==> config.mk <==
export PLATFORM = ihp-sg13g2
export DESIGN_NAME = lcd_tick_generator
export DESIGN_NICKNAME = d
export VERILOG_FILES = /design/src/rtl/lcd_timing_pkg.sv /design/src/rtl/lcd_wait_timer.sv /design/src/rtl/lcd_tick_generator.sv
export SDC_FILE = /design/constraint.sdc
export NUM_CORES = 1
export LEC_CHECK = 0
export ABC_AREA = 1
export CORE_MARGIN = 22
export CORE_UTILIZATION = 40
export CTS_BUF_LIST = sg13g2_buf_16
export CTS_CLUSTER_DIAMETER = 150
export CTS_CLUSTER_SIZE = 8
export DETAILED_ROUTE_END_ITERATION = 8
export DONT_BUFFER_PORTS = 1
export GPL_TIMING_DRIVEN = 0
export HOLD_SLACK_MARGIN = 0.12
export PLACE_DENSITY = 0.66
export SYNTH_ARGS = -nofsm -noshare
export SYNTH_HDL_FRONTEND = slang
export SYNTH_SLANG_ARGS = --single-unit
==> constraint.sdc <==
create_clock -name clk -period 1.5 [get_ports clk]
set_input_delay 0.075 -clock clk [delete_from_list [all_inputs] [get_ports clk]]
set_output_delay 0.075 -clock clk [all_outputs]
set_load 0.1 [all_outputs]
==> src/rtl/lcd_timing_pkg.sv <==
// Shared timing definitions for the ST7920 LCD pacing logic.
// Holds the wait-timer state encoding and 50 MHz divisor / wait constants that
// the LCD controller uses when programming lcd_tick_generator.
package lcd_timing_pkg;

  // Wait timer states.
  typedef enum logic {
    StIdle,
    StCount
  } wait_state_e;

  // Divisors for a 50 MHz system clock (tick period = div + 1 cycles).
  localparam int unsigned LCD_DIV_1US       = 49;
  localparam int unsigned LCD_DIV_72US      = 3599;

  // Wait lengths in microseconds, for use with a 1 us tick.
  localparam int unsigned LCD_WAIT_CLEAR_US = 1600;
  localparam int unsigned LCD_WAIT_CMD_US   = 72;

endpackage

==> src/rtl/lcd_wait_timer.sv <==
// One-shot wait timer counting divider ticks.
// Ports:
//   clk_i    system clock
//   reset_i  synchronous active-high reset; aborts a wait without a done pulse
//   tick_i   registered tick strobe from the divider
//   start_i  request a wait of ticks_i ticks (ignored while busy)
//   ticks_i  number of ticks to wait; zero completes on the next edge
//   busy_o   high while a wait is in progress
//   done_o   one-cycle pulse when the wait completes
module lcd_wait_timer
  import lcd_timing_pkg::*;
#(
  parameter int unsigned WaitWidth = 16
) (
  input  logic                 clk_i,
  input  logic                 reset_i,
  input  logic                 tick_i,
  input  logic                 start_i,
  input  logic [WaitWidth-1:0] ticks_i,
  output logic                 busy_o,
  output logic                 done_o
);

  wait_state_e          state_q, state_d;
  logic [WaitWidth-1:0] remaining_q, remaining_d;
  logic                 done_q, done_d;

  always_comb begin
    state_d     = state_q;
    remaining_d = remaining_q;
    done_d      = 1'b0;
    unique case (state_q)
      StIdle: begin
        if (start_i) begin
          if (ticks_i != '0) begin
            remaining_d = ticks_i;
            state_d     = StCount;
          end else begin
            done_d = 1'b1;
          end
        end
      end
      StCount: begin
        // start_i is deliberately not looked at here: no restart or extend.
        if (tick_i) begin
          if (remaining_q == WaitWidth'(1)) begin
            remaining_d = '0;
            done_d      = 1'b1;
            state_d     = StIdle;
          end else begin
            remaining_d = remaining_q - WaitWidth'(1);
          end
        end
      end
    endcase
  end

  always_ff @(posedge clk_i) begin
    if (reset_i) begin
      state_q     <= StIdle;
      remaining_q <= '0;
      done_q      <= 1'b0;
    end else begin
      state_q     <= state_d;
      remaining_q <= remaining_d;
      done_q      <= done_d;
    end
  end

  // Busy follows the registered state, so it rises and falls on the same
  // edges as the state transitions.
  assign busy_o = (state_q == StCount);
  assign done_o = done_q;

endmodule

==> src/rtl/lcd_tick_generator.sv <==
// Runtime-programmable tick divider for ST7920 command pacing, with a one-shot
// wait timer so the LCD controller can wait a number of ticks.
// Ports:
//   clk         system clock (50 MHz on board)
//   reset       synchronous active-high reset
//   enable      divider runs when high, holds when low
//   div_load    one-cycle strobe: load div_value and restart the count
//   div_value   new divisor, tick period = div_value + 1 cycles
//   tick        registered one-cycle strobe per divider period
//   clk_div     registered, toggles on every tick
//   wait_start  request a wait of wait_ticks ticks
//   wait_ticks  number of ticks to wait
//   wait_busy   high while a wait is in progress
//   wait_done   one-cycle pulse at the end of a wait
module lcd_tick_generator
  import lcd_timing_pkg::*;
#(
  parameter int unsigned CNT_WIDTH   = 16,
  parameter int unsigned DEFAULT_DIV = 2047,
  parameter int unsigned WAIT_WIDTH  = 16
) (
  input  logic                  clk,
  input  logic                  reset,
  input  logic                  enable,
  input  logic                  div_load,
  input  logic [CNT_WIDTH-1:0]  div_value,
  output logic                  tick,
  output logic                  clk_div,
  input  logic                  wait_start,
  input  logic [WAIT_WIDTH-1:0] wait_ticks,
  output logic                  wait_busy,
  output logic                  wait_done
);

  logic [CNT_WIDTH-1:0] cnt_q, cnt_d;
  logic [CNT_WIDTH-1:0] div_q, div_d;
  logic                 tick_q, tick_d;
  logic                 clk_div_q, clk_div_d;

  always_comb begin
    cnt_d     = cnt_q;
    div_d     = div_q;
    tick_d    = 1'b0;
    clk_div_d = clk_div_q;
    // A load wins over terminal count and works even while disabled.
    if (div_load) begin
      div_d = div_value;
      cnt_d = '0;
    end else if (enable) begin
      // Equality compare is safe: loads always zero the counter, so it can
      // never be above div_q.
      if (cnt_q == div_q) begin
        cnt_d     = '0;
        tick_d    = 1'b1;
        clk_div_d = ~clk_div_q;
      end else begin
        cnt_d = cnt_q + CNT_WIDTH'(1);
      end
    end
  end

  always_ff @(posedge clk) begin
    if (reset) begin
      cnt_q     <= '0;
      div_q     <= CNT_WIDTH'(DEFAULT_DIV);
      tick_q    <= 1'b0;
      clk_div_q <= 1'b0;
    end else begin
      cnt_q     <= cnt_d;
      div_q     <= div_d;
      tick_q    <= tick_d;
      clk_div_q <= clk_div_d;
    end
  end

  assign tick    = tick_q;
  assign clk_div = clk_div_q;

  // The timer sees the registered tick, so a tick issued on the start edge is
  // only counted on the following cycle, once the timer is in StCount.
  lcd_wait_timer #(
    .WaitWidth (WAIT_WIDTH)
  ) u_wait_timer (
    .clk_i   (clk),
    .reset_i (reset),
    .tick_i  (tick_q),
    .start_i (wait_start),
    .ticks_i (wait_ticks),
    .busy_o  (wait_busy),
    .done_o  (wait_done)
  );

endmodule

* Word-level counts from Yosys, hierarchy flattened
Index checks and enable logic that the tools add are counted.
Widths: inputs -> output; s select.
** Storage, ports and cells
- Output and inout bits :: 4
- Register bits after elaboration :: 52
- Word-level logic and storage cells :: 40
- Bits of input ports :: 37
** Cells by class
- Add/subtract/negate cells :: 2
- Eq/ne operators :: 5
- Bitwise operators :: 4
- Reductions and logical operators :: 5
- Multiplexer cells :: 17
** Operator list (number)
- $mux 16 :: 5
- $pmux 16 s2 :: 1
- $add 16x1->16 const B :: 1
- $eq 16x1->1 const B :: 1
- $eq 16x16->1 :: 1
- $reduce_bool 16->1 :: 1
- $sub 16x1->16 const B :: 1
- $mux 1 :: 9
- $reduce_and 3->1 :: 2
- $ne 2x2->1 const B :: 2
- $not 1->1 :: 4
- $pmux 1 s2 :: 2
- $reduce_or 3->1 :: 1
- $ne 2x1->1 const B :: 1
- $reduce_or 2->1 :: 1

* Longest topological paths before layout
- Depth in word-level cells :: 4
- Depth in mapped cells :: 12
- Depth with buffers taken out :: 12

* Hierarchy
Synthesis repeated with hierarchy kept, for this count alone.
** Second synthesis, totals
- Cell total of the unflattened synthesis :: 381
- Area total of the unflattened synthesis :: 5419.4 um^2
** By module, submodules not included
- lcd_tick_generator :: cells each 202, times used 1, seq. area each 1665.6 um^2, area each 3136.9 um^2
- lcd_wait_timer :: cells each 179, times used 1, seq. area each 881.8 um^2, area each 2282.5 um^2

* Worst setup path before layout
OpenSTA, ideal clock, no wires.
- Path type :: register to register
- Start :: reg cnt_q[1]
- End :: reg cnt_q[14]
- Path slack :: 0.158 ns
- Data required time :: 1.380 ns
- Arrival :: 1.222 ns
- Library setup time :: 0.120 ns
- Buffers on the path :: 0
- Stages on the path, launching flop included :: 13
- Cell sequence :: dfrbpq_1 inv_8 nor2_2 nand2_2 nor3_2 nand2_2 nor3_2 nand2_2 nor4_2 nand3_1 nand2b_2 nand2_2 nor2_2
** Between the ends
- Word-level cells in the longest chain between the ends :: 2
** RTL lines
- from (decl) :: line lcd_tick_generator.sv:35 : logic [CNT_WIDTH-1:0] cnt_q, cnt_d;
- from (signal assigned) :: line lcd_tick_generator.sv:69 : cnt_q <= cnt_d;
- $add 16x1->16 or $eq 16x16->1 (tied branches) :: line lcd_tick_generator.sv:57, lcd_tick_generator.sv:52
- $mux 16 (*) :: line lcd_tick_generator.sv:52 : if (cnt_q == div_q) begin
Mark *: on every way between the ends. The rest lies on a longest branch, timed or not.
A chain may end at the register's enable or synchronous reset.

* Final worst setup path
- Start :: reg u_wait_timer.remaining_q[3]
- End :: reg u_wait_timer.remaining_q[14]
** Between the ends
- Word-level cells in the longest chain between the ends :: 4
** RTL lines
- from (decl) :: line lcd_wait_timer.sv:25 : logic [WaitWidth-1:0] remaining_q, remaining_d;
- from (signal assigned) :: line lcd_wait_timer.sv:65 : remaining_q <= remaining_d;
- $sub 16x1->16 or $eq 16x1->1 (tied branches) :: line lcd_wait_timer.sv:51, lcd_wait_timer.sv:46
- $mux 16 (*) :: line lcd_wait_timer.sv:46 : if (remaining_q == WaitWidth'(1)) begin
- $mux 16 (*) :: line lcd_wait_timer.sv:45 : if (tick_i) begin
- $pmux 16 s2 (*) :: line lcd_wait_timer.sv:32 : unique case (state_q)
Mark *: on every way between the ends. The rest lies on a longest branch, timed or not. The select of a mux whose other input is x is not followed.

==> run_results.csv <==
group,metric,value,unit
die,io_pins,41,
routing,wl_per_cell,23.4,um
routing,routed_wl,11900,um
yosys,yosys.area_share.simple,0.244,
routing,drtIter0Drc,205,
cts,tritoncts,"done",
timing,setup_tns,0,ps
yosys,synth_common_cells,"55 x inv_1, 52 x dfrbpq_1, 46 x a21oi_1",
timing,post-route-period-util,0.945,
cts,clockRootBuffer,"buf_16",
timing,drv_fanout,0,
yosys,synth_compound_area_frac,0.160,
die,die_area,25600,um2
cts,clk_path_buf_depth,2,
worst_hold_path,hold_end,"u_wait_timer.remaining_q[15]",
die,core,13100,um2
yosys,synth_most_common_cell,"inv_1",
routing,vias,2884,
placed_design,dpl.hpwl,8590,um
yosys,ys_ff_latch,52,
yosys,synth_comb_area_leader,"simple AND/OR/NAND/NOR gates",
critical_path,worst_ep_required_time,1540,ps
routing,viasPerCell,5.67,
critical_path,start_kind,"flip-flop",
routing,dr.max_layer_used,"Metal4",
cts,htreeDepth,3,
power,ir_drop,6.25,mV
yosys,synthMuxAreaShare,0,
finish,final_util,0.541,
cts,clock_latency,160,ps
finish,area_growth,31.9,%
timing,setup_viol,0,
finish,finalInstanceArea,7090,um2
routing,drc,0,
yosys,synth_area_leaders,"dfrbpq_1 47%, a21oi_1 7.8%, o21ai_1 6.4%",
timing,skew,2.32,ps
worst_hold_path,hold_path_depth,4,
grt,grt_pass1_wl,18400,um
yosys,yosys_warnings,1,
cts,cts_sinks,52,
timing,holdWs,134,ps
critical_path,timing.rr.start,"u_wait_timer.remaining_q[3]",
grt,grt_pass1_vias,2785,
timing,period_needed,1420,ps
yosys,synthFlopType,"dfrbpq_1",
worst_hold_path,hold_start,"wait_ticks[15]",
placed_design,place_congestion,0.506,
timing,relSlewSlack,0.811,
routing,drtPass1Iterations,4,
cts,cts_buffers,9,
yosys,synth_cells,380,
yosys,synth_xor_area_frac,0.0432,
critical_path,worst_setup_path_end_kind,"flip-flop",
timing,final_hold_viol_count,0,
timing,fmax,706,MHz
die,die_w,160,um
power,power.density,514,nW/um2
yosys,yosysSeqAreaShare,0.474,
yosys,yosysTopAreaCell,"dfrbpq_1",
die,rows,30,
die,die_h,160,um
grt,grt_max_degree,9,
routing,dr_wl_metal3,4820,um
die,tapCellCount,0,
die,start_util,0.410,
finish,n_antenna_cell,0,
yosys,yosys.area.top_type_share,0.474,
grt,globalRouteOverflowTotal,0,
timing,rsz0062_at_grt,"true",
critical_path,r2r-end,"u_wait_timer.remaining_q[14]",
yosys,syn-mean-instance-area,14.1,um2
grt,grt_use_total,0.0638,
critical_path,timing_worst_setup_path_type,"reg -> reg",
routing,wl_metal2,6390,um
critical_path,reg2reg_slack,80,ps
placed_design,place_area,5830,um2
critical_path,r2r_cells,10,
timing,final-max-slew-violation-count,0,
routing,dr_wl_metal4,690,um
grt,antenna_found_initial,0,
yosys,yosysUniqueCellTypes,27,
power,p_leak,414,nW
job,cap_violations,0,
placed_design,io_buffers,0,
finish,layout-drive-gt1-share,0.0727,
cts,clk_pin_slew,30,ps
yosys,syn_area,5370,um2
critical_path,critPathArrivalTime,1460,ps
status,status,"finished clean",
critical_path,crit_fanout,4,
worst_hold_path,min_path_type,"in -> reg",
timing,worstMarginPinSlew,474,ps
routing,ant_nets,0,
finish,fin_nets,544,
## layer usage
metal | track usage | vias up
Metal1 | - | 1513
Metal2 | 0.173 | 1255
Metal3 | 0.0916 | 116
Metal4 | 0.000711 | 0
Metal5 | 0 | -
## cells in the final DEF, fill, tap and decap left out, types with 2 or more instances in the layout
cell            n
nand3_1        14
nor2b_1         6
a21oi_1        46
nor3_2          5
xor2_1          9
dfrbpq_2        3
dlygate4sd3_1  41
a22oi_1         4
nand2_1        29
nor4_1          8
nand2b_1        9
nor2_1         37
tiehi          52
buf_2           3
buf_1          32
dfrbpq_1       49
a221oi_1        3
nor2_2          2
o21ai_1        38
nand2_2         8
nand4_1         8
nor3_1         19
inv_1          58
xnor2_1         7
buf_16          9
## flip-flops by register name, indices dropped and copies added (netlist names)
signal,cells
u_wait_timer.remaining_q,16
tick,1
u_wait_timer.done_o,1
cnt_q,16
div_q,16
u_wait_timer.busy_o,1
clk_div,1
## cell families after synthesis
group                  Yosys count
AND/OR/NAND/NOR                150
AO/OA/AOI/OAI                   92
buffers and inverters           69
other                            1
XOR/XNOR                        16
flip-flops                      52
## how the worst max path moves through the flow
stage,startpoint,endpoint,cells after the start
global route,u_wait_timer.remaining_q[3],u_wait_timer.remaining_q[14],10
detailed placement,u_wait_timer.busy_o,u_wait_timer.remaining_q[13],8
global placement,u_wait_timer.busy_o,u_wait_timer.remaining_q[13],6
CTS,cnt_q[12],cnt_q[6],11
floorplan,cnt_q[1],cnt_q[14],12
finish,u_wait_timer.remaining_q[3],u_wait_timer.remaining_q[14],10
## metrics by stage
step	power (W)	setup slack, ps	std cells
after detailed placement	0.00225	-244	443
final	0.00364	82.8	509
after CTS	0.00364	2.90	501
after global placement	0.00224	-87.9	431
after floorplan	0.00218	158	431
after global routing	0.00376	-16.7	509
## repair_timing
action | CTS | global route
hold endpoints to repair | 36 | 5
gates resized for setup | 6 | 12
setup buffers | 6 | 6
hold buffers | 39 | 2
setup endpoints to repair | 17 | 23
pin swaps | 5 | 9
## cell type report
class,count,area (um2)
buffer,13,111
clock buffer,9,408
fill,764,6030
tie,52,377
inverter,56,319
clock inverter,4,21.8
multi-input combinational,258,2440
timing repair buffer,65,856
sequential,52,2550
## critical path, cell delays in order, from the launching register on
cell	delay (ps)
dfrbpq_1	200
nor3_1	120
nand3_1	140
nor2b_2	90
nand2b_1	120
inv_1	90
nand3_1	160
o21ai_1	160
a21o_1	100
o21ai_1	50
a21oi_1	70
## report_power, final
part           internal, W  switching (W)
clock             0.000880       0.000425
sequential         0.00194      0.0000460
combinational     0.000161       0.000190
total              0.00298       0.000661
No activity file was read; power rests on OpenSTA's default activity.
